File: config.mk
export PLATFORM = ihp-sg13g2
export DESIGN_NAME = pse_host
export DESIGN_NICKNAME = d
export VERILOG_FILES = /design/src/rtl/pse_pkg.sv /design/src/rtl/pse_host_term.sv /design/src/rtl/pse_host.sv
export SDC_FILE = /design/constraint.sdc
export NUM_CORES = 1
export LEC_CHECK = 0
export BUFFER_PORTS_ARGS = -buffer_cell sg13g2_buf_2
export CORE_MARGIN = 35
export CORE_UTILIZATION = 35
export CTS_CLUSTER_DIAMETER = 80
export DETAILED_ROUTE_END_ITERATION = 8
export HOLD_SLACK_MARGIN = 0.06
export PLACE_DENSITY = 0.53
export SLEW_MARGIN = 20
export SYNTH_ARGS = -nofsm -noshare
export SYNTH_HDL_FRONTEND = slang
export SYNTH_SLANG_ARGS = --single-unit
File: constraint.sdc
create_clock -name clk -period 7.3 [get_ports clk]
set_input_delay 0.73 -clock clk [delete_from_list [all_inputs] [get_ports clk]]
set_output_delay 0.73 -clock clk [all_outputs]
set_load 0.02 [all_outputs]
File: src/rtl/pse_pkg.sv
// pse_pkg: shared widths, limits and FSM states for the PSE host.
package pse_pkg;
   localparam int CW = 10;
   localparam int NW = 3;
   localparam int MAX_PTS = 6;
   localparam int TW = 21;
   localparam int AW = 23;
   localparam int ACCW = 24;
   typedef enum logic [2:0] {IDLE, SEND, WAIT, RECV, FINISH, ERROR} state_t;
endpackage

File: src/rtl/pse_host_term.sv
// shoelace_term: one cross-product term xa*yb - xb*ya of the shoelace sum,
// returned as a 21-bit two's complement value.
module shoelace_term
   import pse_pkg::*;
(
   input  logic [CW-1:0] xa,
   input  logic [CW-1:0] ya,
   input  logic [CW-1:0] xb,
   input  logic [CW-1:0] yb,
   output logic [TW-1:0] term
);
   logic [2*CW-1:0] p, q;
   assign p = {{CW{1'b0}}, xa} * {{CW{1'b0}}, yb};
   assign q = {{CW{1'b0}}, xb} * {{CW{1'b0}}, ya};
   assign term = {1'b0, p} - {1'b0, q};
endmodule

File: src/rtl/pse_host.sv
// pse_host: streams a point set to the PSE, collects the sorted burst and
// computes twice the enclosed polygon area with its orientation.
module pse_host
   import pse_pkg::*;
#(
   parameter int TIMEOUT = 255,
   parameter int MAXPTS = MAX_PTS
) (
   input  logic          clk,
   input  logic          reset,
   input  logic          wr_en,
   input  logic [2:0]    wr_addr,
   input  logic [9:0]    wr_x,
   input  logic [9:0]    wr_y,
   input  logic          start,
   input  logic [2:0]    num,
   output logic          busy,
   output logic          done,
   output logic          err,
   output logic [22:0]   area2,
   output logic          cw,
   input  logic [2:0]    rd_addr,
   output logic [9:0]    rd_x,
   output logic [9:0]    rd_y,
   output logic [9:0]    pse_xin,
   output logic [9:0]    pse_yin,
   output logic [2:0]    pse_point_num,
   input  logic          pse_valid,
   input  logic [9:0]    pse_xout,
   input  logic [9:0]    pse_yout
);
   localparam int WW = $clog2(TIMEOUT + 1);
   localparam logic [NW-1:0] MP = NW'(MAXPTS);
   state_t state, nxt;
   logic [NW-1:0] n, cnt;
   logic [WW-1:0] wcnt;
   logic [CW-1:0] src_x [MAXPTS];
   logic [CW-1:0] src_y [MAXPTS];
   logic [CW-1:0] res_x [MAXPTS];
   logic [CW-1:0] res_y [MAXPTS];
   logic [CW-1:0] xa, ya, xb, yb;
   logic [TW-1:0] term;
   logic signed [ACCW-1:0] acc, sum, mag;
   logic num_ok, fin;
   assign num_ok = num >= NW'(3) && num <= MP;
   assign fin = state == FINISH;
   assign busy = state != IDLE;
   assign rd_x = rd_addr < MP ? res_x[rd_addr] : '0;
   assign rd_y = rd_addr < MP ? res_y[rd_addr] : '0;
   // One multiplier pair: the running term in RECV, the closing edge in FINISH.
   assign xa = fin ? res_x[n - 1'b1] : res_x[cnt - 1'b1];
   assign ya = fin ? res_y[n - 1'b1] : res_y[cnt - 1'b1];
   assign xb = fin ? res_x[0] : pse_xout;
   assign yb = fin ? res_y[0] : pse_yout;
   shoelace_term u_term (.xa(xa), .ya(ya), .xb(xb), .yb(yb), .term(term));
   assign sum = acc + {{(ACCW-TW){term[TW-1]}}, term};
   assign mag = sum[ACCW-1] ? -sum : sum;
   always_ff @(posedge clk or posedge reset) begin
      if (reset) state <= IDLE;
      else state <= nxt;
   end
   always_comb begin
      nxt = state;
      case (state)
         IDLE:    nxt = start ? (num_ok ? SEND : ERROR) : IDLE;
         SEND:    nxt = cnt == n ? WAIT : SEND;
         WAIT:    nxt = pse_valid ? RECV : (wcnt == WW'(TIMEOUT - 1) ? ERROR : WAIT);
         RECV:    nxt = !pse_valid ? ERROR : (cnt == n - 1'b1 ? FINISH : RECV);
         default: nxt = IDLE;
      endcase
   end
   always_ff @(posedge clk or posedge reset) begin
      if (reset) begin
         for (int i = 0; i < MAXPTS; i++) begin
            src_x[i] <= '0;
            src_y[i] <= '0;
            res_x[i] <= '0;
            res_y[i] <= '0;
         end
         n <= '0;
         cnt <= '0;
         wcnt <= '0;
         acc <= '0;
         area2 <= '0;
         cw <= 1'b0;
         done <= 1'b0;
         err <= 1'b0;
         pse_xin <= '0;
         pse_yin <= '0;
         pse_point_num <= '0;
      end else begin
         done <= fin;
         err <= state == ERROR;
         case (state)
            IDLE: begin
               if (wr_en && wr_addr < MP) begin
                  src_x[wr_addr] <= wr_x;
                  src_y[wr_addr] <= wr_y;
               end
               if (start && num_ok) begin
                  n <= num;
                  pse_point_num <= num;
                  acc <= '0;
                  pse_xin <= src_x[0];
                  pse_yin <= src_y[0];
                  cnt <= NW'(1);
               end
            end
            SEND: begin
               pse_xin <= cnt == n ? '0 : src_x[cnt];
               pse_yin <= cnt == n ? '0 : src_y[cnt];
               cnt <= cnt == n ? cnt : cnt + 1'b1;
               wcnt <= '0;
            end
            WAIT: begin
               wcnt <= wcnt + 1'b1;
               if (pse_valid) begin
                  res_x[0] <= pse_xout;
                  res_y[0] <= pse_yout;
                  cnt <= NW'(1);
               end
            end
            RECV: begin
               if (pse_valid) begin
                  res_x[cnt] <= pse_xout;
                  res_y[cnt] <= pse_yout;
                  acc <= sum;
                  cnt <= cnt + 1'b1;
               end
            end
            FINISH: begin
               area2 <= mag[AW-1:0];
               cw <= sum[ACCW-1];
               pse_point_num <= '0;
            end
            default: pse_point_num <= '0;
         endcase
      end
   end
endmodule

* After elaboration in Yosys (flattened, before gate mapping) *
Index checks and enable logic that the tools add are counted.

word-level totals
  register bits = 330
  bits in latches = 0
  bits in writable memories = 0
  memory bits (read-only) = 0
  input port bits = 54
  output and inout bits = 70
  logic and storage cells = 165
  memories = 0

operators by class
  add/sub/neg operators = 7
  multiply operators = 2
  div/mod/pow operators = 0
  magnitude comparators = 11
  equal/unequal tests = 12
  shift operators = 0
  mux-type cells = 70
  bitwise gates (word level) = 6
  reductions and logical operators = 21

operator list
  operator                                                    number
  two-way mux 10 bit                                          30
  binary-select mux 10 bit (select 3 bit)                     8
  bitwise mux 60 bit                                          4
  two-way mux 60 bit                                          2
  one-hot mux 10 bit (2 select lines)                         4
  demux 10 bit (select 3 bit)                                 2
  two-way mux 24 bit                                          2
  one-hot mux 24 bit (2 select lines)                         1
  multiplier 10 x 10 -> 20 bit                                2
  two-way mux 3 bit                                           11
  adder 24 bit                                                1
  one-hot mux 3 bit (4 select lines)                          2
  two-way mux 23 bit                                          1
  negator 23 bit                                              1
  subtractor 20 x 20 -> 21 bit                                1
  >= comparator 4 bit, second input constant                  5
  inverter 3 -> 4 bit                                         5
  one-hot mux 8 bit (2 select lines)                          1
  AND reduction 2 bit                                         5
  adder 8 x 1 -> 8 bit, second input constant                 1
  == test 8 bit, second input constant                        1
  less-than comparator 4 x 1 -> 1 bit, second input constant  2
  != test 2 bit, second input constant                        4
  nonzero test 2 bit                                          4
  other kinds (19)                                            29

* Longest topological paths before layout *
Gate-level depths: netlist of the first run.

  depth in word-level cells = 11
  gate-level depth with buffers = 57

* Cells and area by module *
A second synthesis of the first run with hierarchy kept.

unflattened totals
  cell total of the unflattened synthesis = 3704
  area total of the unflattened synthesis = 53757.3 µm²

by module, submodules not included
  module         times used  cells an instance  area each (µm²)  sequential area each (µm²)
  pse_host       1           1862               35301.3          16166.3
  shoelace_term  1           1842               18456.0          0.0

* Worst setup path before layout of the first run *
Ideal clock, no wire load.

  path kind = input-to-reg
  from = in pse_xout[3]
  to = reg area2[19]
  data arrival time = 5.856 ns
  required time = 7.178 ns
  slack = 1.322 ns
  stages = 48
  cell sequence = buf_1 inv_1 a21oi_1 a21o_1 buf_2 buf_8 nand3_1 buf_8 xnor2_1 xnor2_1 xnor2_1 xnor2_1 xnor2_1 xnor2_1 mux2_1 a221oi_1 xnor2_1 o21ai_1 [12 not listed] a21oi_2 o21ai_1 a21oi_1 o21ai_1 a22oi_1 buf_4 o21ai_1 buf_2 a21o_1 a22oi_1 o21ai_1 a21o_1 and2_1 buf_8 buf_16 nand2_1 xor2_1 mux2_1

on the way
  longest elaborated chain between the ends = 6

ends and longest elaborated chain
  element                         RTL line             RTL
  start: declaration              pse_host.sv:29       input logic [9:0] pse_xout,
  two-way mux 10 bit *            pse_host.sv:53       assign xb = fin ? res_x[0] : pse_xout;
  multiplier 10 x 10 -> 20 bit *  pse_host_term.sv:14  assign q = {{CW{1'b0}}, xb} * {{CW{1'b0}}, ya};
  subtractor 20 x 20 -> 21 bit *  pse_host_term.sv:15  assign term = {1'b0, p} - {1'b0, q};
  adder 24 bit *                  pse_host.sv:56       assign sum = acc + {{(ACCW-TW){term[TW-1]}}, term};
  negator 23 bit                  pse_host.sv:57       assign mag = sum[ACCW-1] ? -sum : sum;
  two-way mux 23 bit *            pse_host.sv:57
  end signal: assignment          pse_host.sv:132      area2 <= mag[AW-1:0];
  end: declaration                pse_host.sv:20       output logic [22:0] area2,

Mark *: on every way between the ends. The rest lies on a longest branch, timed or not.
A chain may end at the register's enable or synchronous reset.

* Worst setup path in the final report of the first run *
  from = reg n[0]
  to = reg area2[17]

on the way
  longest elaborated chain between the ends = 11
  elaborated cells between the ends (all ways) = 16
  classes of those cells = add/sub: 4; mul: 2; mux: 9; bitwise: 1

ends and longest elaborated chain
  element                                                            RTL line                                  RTL
  start: declaration                                                 pse_host.sv:35                            logic [NW-1:0] n, cnt;
  start signal: assignment                                           pse_host.sv:101                           n <= num;
  subtractor 3 x 1 -> 3 bit *                                        pse_host.sv:51, pse_host.sv:52
  inverter 3 -> 4 bit (not written as such) *                        pse_host.sv:51, pse_host.sv:52
  binary-select mux 10 bit (select 3 bit), on equally long branches  pse_host.sv:51, pse_host.sv:52
  two-way mux 10 bit, on equally long branches (3 in series)         pse_host.sv:51, pse_host.sv:52
  multiplier 10 x 10 -> 20 bit, on equally long branches             pse_host_term.sv:13, pse_host_term.sv:14
  subtractor 20 x 20 -> 21 bit *                                     pse_host_term.sv:15
  adder 24 bit *                                                     pse_host.sv:56
  negator 23 bit                                                     pse_host.sv:57
  two-way mux 23 bit *                                               pse_host.sv:57

Mark *: on every way between the ends. The rest lies on a longest branch, timed or not. The select of a mux whose other input is x is not followed.

==> results of run 1 <==
timing repair:
item                                    in CTS  in global routing
endpoints found under the setup margin       0                 27
setup buffers                                0                154
resized for setup                            0                 34
flip-flops by register name, indices dropped and copies added, names as in the netlist:
signal,count
cw,1
res_y,60
pse_point_num,3
pse_xin,10
src_x,60
src_y,60
done,1
wcnt,8
cnt,3
acc,24
pse_yin,10
state,3
n,3
res_x,60
area2,23
err,1
per-layer routing:
metal	routed length, um	global-route usage	vias up
Metal1	-	-	14711
Metal2	72300	0.187	14128
Metal3	66600	0.133	829
Metal4	6820	0.00294	8
Metal5	113	0.000192	-
stage by stage:
step | setup TNS (ns) | utilization | cells
after floorplan | 0 | - | 4147
after global placement | 0 | 0.345 | 4098
after detailed placement | 0 | 0.345 | 4098
after CTS | 0 | 0.362 | 4164
after global routing | -0.242 | 0.371 | 4317
final | 0 | 0.371 | 4317
worst register-to-register path, delay by kind of cell, from the launching register on:
family | cells | stage delay [ns]
xor+xnor | 10 | 1.69
simple gates | 11 | 1.43
buf+inv | 8 | 1.15
flops | 1 | 0.27
mux | 2 | 0.38
compound gates | 14 | 1.81
logic make-up after synthesis:
logic type	count (synthesis)
and+or+nand+nor	1409
AOI/OAI and AO/OA	918
buffers and inverters	694
xor gates and xnor gates	412
muxes	384
DFF	330
how the worst max path moves through the flow:
stage	cells after the start	startpoint	endpoint
final	45	n[0]	area2[17]
after CTS	42	cnt[1]	area2[17]
after floorplan	1	reset	acc[0]
after global placement	41	pse_yout[2]	area2[14]
after global routing	48	cnt[1]	area2[14]
after detailed placement	42	pse_yout[2]	area2[17]
synthesized netlist by cell type, drive strengths merged, types with 64 or more instances:
cell type  number
buf           569
nand2         457
o21ai         397
mux2          361
dfrbpq        330
xnor2         312
nor2          245
a21oi         217
nand3         204
a22oi         147
inv           125
xor2          100
nand2b         85
a21o           82
nor3           78
a221oi         75
nor2b          66
and2           64
layout make-up:
| class | count | area (um^2) |
|---|---|---|
| multi-input cells | 3123 | 35100 |
| fillers | 10532 | 102000 |
| flip-flops and latches | 330 | 16200 |
| inverters | 125 | 697 |
| clock buffers | 60 | 2700 |
| clock inverters | 6 | 34.5 |
| repair buffers | 673 | 5510 |
==> insert_results.sql, run 1 <==
INSERT INTO impl_metrics (metric_group, metric, value, unit) VALUES
('outcome', 'status', 'complete, no violations', ''),
('detailed_routing', 'drt-pass1-iter-count', '5', ''),
('yosys', 'synth-seq-area-share', '0.281', ''),
('global_routing', 'wire_length_of_the_first_global_routing_pass', '213000', 'um'),
('setup_path', 'cp_slowest_cell', 'sg13g2_dfrbpq_1', ''),
('placement', 'placement.cell_area', '0.0560', 'mm^2'),
('detailed_routing', 'drt_iter0_markers', '1742', ''),
('sta', 'max_freq', '146', 'MHz'),
('placement', 'dp_worst_setup_slack', '0.0159', 'ns'),
('placement', 'place.port_buffers', '123', ''),
('detailed_routing', 'vias_per_cell', '6.87', ''),
('setup_path', 'reg2reg_setup_slack', '0.45', 'ns'),
('global_routing', 'grt_antenna_before_repair', '1', ''),
('yosys', 'syn-cell-area', '0.0575', 'mm^2'),
('setup_path', 'reg2reg_depth', '45', ''),
('placement', 'routabilityCongestion', '0.530', ''),
('yosys', 'yosys.area_share.simple', '0.213', ''),
('setup_path', 'cp_top_family', 'compound AO/OA/AOI/OAI gates', ''),
('detailed_routing', 'antenna_violating_nets_post_route', '0', ''),
('sta', 'hold_viol_final', '0', ''),
('clocking', 'clock_tree_from_tritoncts', 'built', ''),
('setup_path', 'regToRegStartpoint', 'n[0]', ''),
('finish', 'final_net_count', '4360', ''),
('sta', 'timing.slew.headroom', '0.600', ''),
('floorplanning', 'site_rows', '106', ''),
('floorplanning', 'die_height', '475', 'um'),
('finish', 'top_library_cells_by_usage_in_the_layout_fill_and_taps_aside', 'sg13g2_buf_1 (451), sg13g2_nand2_1 (445), sg13g2_o21ai_1 (397), sg13g2_mux2_1 (360), sg13g2_dfrbpq_1 (328)', ''),
('setup_path', 'timing.critical_path.fanout_max', '7', ''),
('clocking', 'cts-hold-fix-buffers', '0', ''),
('sta', 'worst_slew_pin_slew', '1.00', 'ns'),
('yosys', 'netlist_instances', '4147', ''),
('yosys', 'synthMuxAreaShare', '0.129', ''),
('clocking', 'tritoncts.num_buffers', '53', ''),
('clocking', 'clkLatencyLatePin', '0.30', 'ns'),
('setup_path', 'worst-setup-path-type', 'reg -> reg', ''),
('yosys', 'synth_compound_gate_area_share', '0.163', ''),
('sta', 'clock_period_minus_final_worst_setup_slack', '6.85', 'ns'),
('setup_path', 'critical_path_buf_inv_count', '8', ''),
('sta', 'timing.final.setup_violations', '0', ''),
('sta', 'postLayoutSetupSlackWorst', '0.451', 'ns'),
('global_routing', 'first_global_vias', '28729', ''),
('finish', 'num_antenna_cells', '0', ''),
('yosys', 'synth_comb_area_leader', 'simple AND/OR/NAND/NOR gates', ''),
('yosys', 'synthesis.yosys.warnings', '1', ''),
('yosys', 'synth.area.top_cells', 'sg13g2_dfrbpq_1 (28%), sg13g2_mux2_1 (11%), sg13g2_xnor2_1 (7.9%), sg13g2_o21ai_1 (6.3%), sg13g2_nand2_1 (5.6%)', ''),
('detailed_routing', 'routedWlPerCell', '33.8', 'um'),
('yosys', 'synth_fp_nets', '4201', ''),
('setup_path', 'crit_path_max_incr_delay', '0.27', 'ns'),
('yosys', 'postSynth.topFlopCell', 'sg13g2_dfrbpq_1', ''),
('setup_path', 'kind_of_start_point_of_the_critical_path', 'register', ''),
('yosys', 'synth_seq_cells', '330', ''),
('floorplanning', 'floorplan.initialDensity', '0.354', ''),
('sta', 'maxSlewViolCount', '0', ''),
('setup_path', 'cp_data_required_time', '7.47', 'ns'),
('setup_path', 'critical_path_arrival', '7.02', 'ns'),
('clocking', 'clkSlewWorstSetupHoldPaths', '0.03', 'ns'),
('global_routing', 'grt_max_degree', '9', ''),
('floorplanning', 'tap-cell-count', '0', ''),
('hold_path', 'worst_hold_path.endpoint', 'area2[14]', ''),
('detailed_routing', 'final_wl', '146000', 'um'),
('yosys', 'synth_top_cell_area_share', '0.281', ''),
('floorplanning', 'pin_count', '124', ''),
('yosys', 'yosysUniqueCellTypes', '42', ''),
('placement', 'dpl.hpwl', '120000', 'um'),
('finish', 'post-route-cell-area', '0.0602', 'mm^2'),
('global_routing', 'global_route.overflow_total', '0', ''),
('floorplanning', 'die_area', '0.226', 'mm^2'),
('setup_path', 'rr_endpoint', 'area2[17]', ''),
('finish', 'layout-area-overhead-vs-synth', '4.71', '%'),
('flow_run', 'maxCapViolations', '0', ''),
('yosys', 'synth_largest_area_cell', 'sg13g2_dfrbpq_1', '');
Power of run 1 is not shown: default switching activity piles up to over one toggle a cycle in this logic, so the estimate is an artifact.
==> run 2: changes to the inputs <==
--- a/config.mk
+++ b/config.mk
@@ -12,6 +12,7 @@
 export DETAILED_ROUTE_END_ITERATION = 8
 export HOLD_SLACK_MARGIN = 0.06
 export PLACE_DENSITY = 0.53
+export RECOVER_POWER = 50
 export SLEW_MARGIN = 20
 export SYNTH_ARGS = -nofsm -noshare
 export SYNTH_HDL_FRONTEND = slang
==> run 2 against run 1 <==
Net effect:
- wire length hardly changed
- clock-buffer cell count stayed put
- final cell count stayed put
- die area stayed put
- flip-flop and latch count stayed put
- setup slack worse by 0.020 ns
- first-iteration DRC count is 3.9% lower
- clock skew is 0.0021 ns higher
- via count is 0.29% lower
- global-route usage stayed put
- non-clock buffer count stayed put
- critical endpoint unchanged
==> insert_results.sql, run 2 (same netlist as run 1, synthesis figures left out) <==
INSERT INTO impl_metrics (metric_group, metric, value, unit) VALUES
('floorplanning', 'floorplan.core_area', '0.162', 'mm^2'),
('global_routing', 'grt_antenna_before_repair', '1', ''),
('floorplanning', 'tap-cell-count', '0', ''),
('setup_path', 'cp_slowest_cell', 'sg13g2_dfrbpq_1', ''),
('floorplanning', 'floorplan.initialDensity', '0.354', ''),
('setup_path', 'cp_top_family', 'compound AO/OA/AOI/OAI gates', ''),
('flow_run', 'maxCapViolations', '0', ''),
('sta', 'fin_skew', '0.0225', 'ns'),
('clocking', 'clkSlewWorstSetupHoldPaths', '0.03', 'ns'),
('setup_path', 'critical_path_buf_inv_count', '9', ''),
('setup_path', 'kind_of_start_point_of_the_critical_path', 'register', ''),
('sta', 'timing.final.setup_violations', '0', ''),
('floorplanning', 'pin_count', '124', ''),
('sta', 'timing.slew.headroom', '0.596', ''),
('sta', 'finalCritPeriodShare', '0.941', ''),
('sta', 'setup-tns-final', '0', 'ns'),
('finish', 'layout_commonest_cell', 'sg13g2_buf_1', ''),
('clocking', 'cts_max_path_buffers', '3', ''),
('hold_path', 'hp-class', 'reg -> reg', ''),
('clocking', 'cts_htree_levels', '3', ''),
('sta', 'max_fanout_violation_count', '0', ''),
('clocking', 'clock_tree_from_tritoncts', 'built', ''),
('placement', 'dp_worst_setup_slack', '0.0159', 'ns'),
('global_routing', 'first_global_vias', '28729', ''),
('sta', 'worst_slew_pin_slew', '1.01', 'ns'),
('finish', 'layout-area-overhead-vs-synth', '4.55', '%'),
('sta', 'clock_period_minus_final_worst_setup_slack', '6.87', 'ns'),
('clocking', 'tritoncts_num_sinks', '330', ''),
('detailed_routing', 'final_wl', '146000', 'um'),
('detailed_routing', 'vias_per_cell', '6.85', ''),
('global_routing', 'global_route.overflow_total', '0', ''),
('global_routing', 'wire_length_of_the_first_global_routing_pass', '213000', 'um'),
('detailed_routing', 'antenna_violating_nets_post_route', '0', ''),
('placement', 'place.port_buffers', '123', ''),
('detailed_routing', 'drt-pass1-iter-count', '5', ''),
('detailed_routing', 'drt_iter0_markers', '1674', ''),
('clocking', 'cts-hold-fix-buffers', '0', ''),
('detailed_routing', 'vias', '29591', ''),
('detailed_routing', 'detailroute.wirelength.metal3', '66500', 'um'),
('detailed_routing', 'dr_wl_metal4', '6910', 'um'),
('floorplanning', 'die_w', '475', 'um'),
('sta', 'maxSlewViolCount', '0', ''),
('clocking', 'clkLatencyLatePin', '0.30', 'ns'),
('floorplanning', 'die_area', '0.226', 'mm^2'),
('sta', 'hold_ws', '0.277', 'ns'),
('outcome', 'status', 'complete, no violations', ''),
('detailed_routing', 'route.detailed.drc', '0', ''),
('sta', 'max_freq', '146', 'MHz'),
('detailed_routing', 'routedWlPerCell', '33.7', 'um'),
('detailed_routing', 'wl_metal2', '72100', 'um'),
('setup_path', 'timing.critical_path.fanout_max', '7', ''),
('clocking', 'tritoncts.num_buffers', '53', ''),
('floorplanning', 'site_rows', '106', ''),
('clocking', 'cts-root-buf', 'sg13g2_buf_16', ''),
('placement', 'routabilityCongestion', '0.530', ''),
('finish', 'final_net_count', '4360', ''),
('finish', 'top_library_cells_by_usage_in_the_layout_fill_and_taps_aside', 'sg13g2_buf_1 (502), sg13g2_nand2_1 (445), sg13g2_o21ai_1 (397), sg13g2_mux2_1 (360), sg13g2_dfrbpq_1 (328)', ''),
('global_routing', 'grtUsageTotal', '0.0796', ''),
('setup_path', 'worst-setup-path-type', 'reg -> reg', ''),
('placement', 'dpl.hpwl', '120000', 'um'),
('setup_path', 'critical_path.most_common_cell', 'sg13g2_o21ai_1', ''),
('setup_path', 'crit_path_max_incr_delay', '0.28', 'ns'),
('setup_path', 'critical_path_arrival', '7.04', 'ns'),
('setup_path', 'cp_data_required_time', '7.47', 'ns'),
('sta', 'postLayoutSetupSlackWorst', '0.432', 'ns'),
('finish', 'layout-drive-gt1-share', '0.0716', ''),
('sta', 'hold_viol_final', '0', ''),
('setup_path', 'setup.worst_path.end_class', 'register', ''),
('floorplanning', 'die_height', '475', 'um'),
('finish', 'num_antenna_cells', '0', ''),
('global_routing', 'grt_max_degree', '9', '');
## run 2: cell count changes in the layout (fill, tap and decap cells not counted)
cell,before,now
sg13g2_buf_1,451,502
sg13g2_buf_2,192,141
## run 2: cell type report
| type | instances | area (um^2) |
|---|---|---|
| Fill cell | 10558 | 102000 |
| Clock buffer | 60 | 2700 |
| Sequential cell | 330 | 16200 |
| Multi-Input combinational cell | 3123 | 35100 |
| Timing Repair Buffer | 673 | 5420 |
| Inverter | 125 | 697 |
| Clock inverter | 6 | 34.5 |
## run 2: repair_timing
| action | 4_1_cts | 5_1_grt |
|---|---|---|
| setup buffers | 0 | 154 |
| resized for setup | 0 | 34 |
| setup endpoints to repair | 0 | 27 |
## run 2: per-layer routing
metal   global-route usage  part of all wire  vias to the layer above
Metal1                   -                 -                    14713
Metal2               0.187              0.50                    14045
Metal5            0.000192           0.00069                        -
Metal3               0.133              0.46                      825
Metal4             0.00294             0.047                        8
## run 2: final timing paths
check / start / slack [ns] / depth (start not counted) / to
setup reg to reg: n[0] / 0.43 / 46 / area2[17]
hold reg to reg: area2[13] / 0.28 / 2 / area2[13]
setup / recovery: n[0] / 0.43 / 46 / area2[17]
min in group asynchronous: reset / 0.84 / 2 / src_x[59]
max in group asynchronous: reset / 4.99 / 7 / res_y[21]
hold / removal: area2[13] / 0.28 / 2 / area2[13]
## run 2: per-stage QoR
step / area [um^2] / utilization / cells
final: 60100 / 0.370 / 4317
after global routing: 60100 / 0.370 / 4317
after CTS: 58700 / 0.362 / 4164
after detailed placement: 56000 / 0.345 / 4098
after global placement: 56000 / 0.345 / 4098
after floorplan: 57500 / - / 4147
## run 2: tightest hold or removal path, stage by stage (launching register included)
cell and delay, ns:
sg13g2_dfrbpq_1 0.17, sg13g2_nand2_1 0.04, sg13g2_o21ai_1 0.04
Power of run 2 is left out for the same reason.
==> run 3: changes to the inputs <==
--- a/config.mk
+++ b/config.mk
@@ -10,8 +10,9 @@
 export CORE_UTILIZATION = 35
 export CTS_CLUSTER_DIAMETER = 80
 export DETAILED_ROUTE_END_ITERATION = 8
+export GPL_TIMING_DRIVEN = 0
 export HOLD_SLACK_MARGIN = 0.06
-export PLACE_DENSITY = 0.53
+export PLACE_DENSITY = 0.55
 export RECOVER_POWER = 50
 export SLEW_MARGIN = 20
 export SYNTH_ARGS = -nofsm -noshare
==> constraint.sdc (replaced) <==
create_clock -name clk -period 6.06 [get_ports clk]
set_input_delay 0.606 -clock clk [delete_from_list [all_inputs] [get_ports clk]]
set_output_delay 0.606 -clock clk [all_outputs]
set_load 0.02 [all_outputs]
==> run 3 against run 2 <==
Net effect:
- the run now ends with negative setup slack unresolved
- setup slack worse by 1.2 ns
- via count is 10% higher
- register-to-register slack worse by 1.2 ns
==> insert_results.sql, run 3 (same netlist as run 1, synthesis figures left out) <==
INSERT INTO impl_metrics (metric_group, metric, value, unit) VALUES
('clocking', 'clkLatencyLatePin', '0.30', 'ns'),
('detailed_routing', 'drt_iter0_markers', '2490', ''),
('sta', 'finalCritPeriodShare', '1.13', ''),
('sta', 'hold_viol_final', '0', ''),
('clocking', 'tritoncts_num_sinks', '330', ''),
('global_routing', 'first_global_vias', '31826', ''),
('global_routing', 'metal3_usage', '0.155', ''),
('placement', 'post-place-cells', '4473', ''),
('clocking', 'clock_tree_from_tritoncts', 'built', ''),
('sta', 'worst_slew_pin_slew', '0.521', 'ns'),
('clocking', 'cts-root-buf', 'sg13g2_buf_16', ''),
('hold_path', 'holdCritStartpoint', 'area2[1]', ''),
('sta', 'clock_period_minus_final_worst_setup_slack', '6.88', 'ns'),
('outcome', 'violations', 'negative setup slack', ''),
('sta', 'fin_skew', '0.0173', 'ns'),
('sta', 'setup_repair_after_global_routing_missed_its_margin', 'true', ''),
('setup_path', 'crit_path_max_incr_delay', '0.22', 'ns'),
('floorplanning', 'die_w', '475', 'um'),
('sta', 'hold_ws', '0.279', 'ns'),
('setup_path', 'cp_slowest_cell', 'sg13g2_nand4_1', ''),
('finish', 'layout-drive-gt1-share', '0.123', ''),
('finish', 'layout.cells.non_filler', '4880', ''),
('placement', 'dp_worst_setup_slack', '-2.73', 'ns'),
('outcome', 'status', 'finished with violations', ''),
('setup_path', 'critical_path.most_common_cell', 'sg13g2_o21ai_1', ''),
('hold_path', 'hp-class', 'reg -> reg', ''),
('detailed_routing', 'drt-pass1-iter-count', '7', ''),
('placement', 'routabilityCongestion', '0.520', ''),
('detailed_routing', 'vias', '32686', ''),
('clocking', 'clkSlewWorstSetupHoldPaths', '0.02', 'ns'),
('clocking', 'cts_max_path_buffers', '3', ''),
('detailed_routing', 'vias_per_cell', '6.70', ''),
('finish', 'final_net_count', '4921', ''),
('sta', 'max_freq', '145', 'MHz'),
('setup_path', 'critical_path_arrival', '7.06', 'ns'),
('global_routing', 'metal2_usage', '0.230', ''),
('detailed_routing', 'antenna_violating_nets_post_route', '0', ''),
('setup_path', 'kind_of_start_point_of_the_critical_path', 'primary input', ''),
('clocking', 'tritoncts.num_buffers', '54', ''),
('floorplanning', 'die_area', '0.226', 'mm^2'),
('global_routing', 'grt-busiest-layer', 'Metal2', ''),
('floorplanning', 'floorplan.initialDensity', '0.354', ''),
('detailed_routing', 'routedWlPerCell', '35.9', 'um'),
('floorplanning', 'pin_count', '124', ''),
('sta', 'timing.slew.headroom', '0.792', ''),
('floorplanning', 'site_rows', '106', ''),
('setup_path', 'timing.critical_path.from', 'pse_xout[4]', ''),
('finish', 'num_antenna_cells', '0', ''),
('setup_path', 'cp_data_required_time', '6.24', 'ns'),
('sta', 'setup-tns-final', '-18.64', 'ns'),
('sta', 'maxSlewViolCount', '0', ''),
('sta', 'max_fanout_violation_count', '0', ''),
('setup_path', 'reg2reg_setup_slack', '-0.81', 'ns'),
('global_routing', 'global_route.overflow_total', '0', ''),
('global_routing', 'grtUsageTotal', '0.0965', ''),
('sta', 'timing.final.setup_violations', '28', ''),
('flow_run', 'maxCapViolations', '0', ''),
('finish', 'layout-area-overhead-vs-synth', '16.5', '%'),
('setup_path', 'setup.worst_path.end_class', 'register', ''),
('global_routing', 'gr-usage-metal4', '0.00804', ''),
('global_routing', 'grt_max_degree', '9', ''),
('floorplanning', 'tap-cell-count', '0', ''),
('placement', 'dpl.hpwl', '141000', 'um'),
('detailed_routing', 'route.detailed.drc', '0', ''),
('clocking', 'cts_htree_levels', '3', ''),
('floorplanning', 'floorplan.core_area', '0.162', 'mm^2'),
('floorplanning', 'die_height', '475', 'um'),
('finish', 'layout_commonest_cell', 'sg13g2_buf_1', ''),
('finish', 'top_library_cells_by_usage_in_the_layout_fill_and_taps_aside', 'sg13g2_buf_1 (830), sg13g2_nand2_1 (435), sg13g2_o21ai_1 (397), sg13g2_mux2_1 (359), sg13g2_dfrbpq_1 (325)', ''),
('setup_path', 'worst-setup-path-type', 'in -> reg', ''),
('setup_path', 'timing.critical_path.fanout_max', '8', ''),
('detailed_routing', 'final_wl', '175000', 'um'),
('global_routing', 'grt_antenna_before_repair', '1', ''),
('placement', 'place.port_buffers', '79', ''),
('setup_path', 'regToRegStartpoint', 'n[2]', ''),
('global_routing', 'wire_length_of_the_first_global_routing_pass', '252000', 'um'),
('sta', 'postLayoutSetupSlackWorst', '-0.816', 'ns');
[run 3: layer usage]
metal	wire [um]	part of all wire	up-vias
Metal1	-	-	15871
Metal2	84300	0.48	15382
Metal3	76900	0.44	1375
Metal4	13200	0.075	58
Metal5	680	0.0039	-
[run 3: critical path, delay by kind of cell]
kind                      cells  cell delay [ns]
and+or+nand+nor               7             0.76
xor gates and xnor gates      2             0.25
muxes                         1             0.17
AOI/OAI and AO/OA            26             3.29
buffers and inverters        18             1.98
[run 3: metrics by stage]
stage,area [um^2],util
after floorplan,57500,-
after global placement,58200,0.359
after detailed placement,60000,0.370
after CTS,66400,0.409
after global routing,67000,0.413
final,67000,0.413
[run 3: cell type report]
class / instances / area (um^2)
fill: 10273 / 95300
buffer: 554 / 5680
inverter: 125 / 728
clock inverter: 8 / 56.2
multi-input combinational: 3123 / 35300
timing repair buffer: 679 / 6330
clock buffer: 61 / 2700
sequential: 330 / 16200
[run 3: path summary, 6_finish.rpt]
check / to / cells after the start
setup / recovery: area2[17] / 54
hold / removal: area2[1] / 2
max in group asynchronous: src_y[25] / 9
setup reg to reg: area2[17] / 56
min in group asynchronous: res_y[31] / 3
hold reg to reg: area2[1] / 2
[run 3: timing repair]
item	4_1_cts	5_1_grt
resized for setup	264	68
hold buffers	0	0
cloned	0	0
pin swaps	167	119
setup endpoints to repair	38	34
hold endpoints to repair	0	0
setup buffers	309	83
Power of run 3 is left out for the same reason.
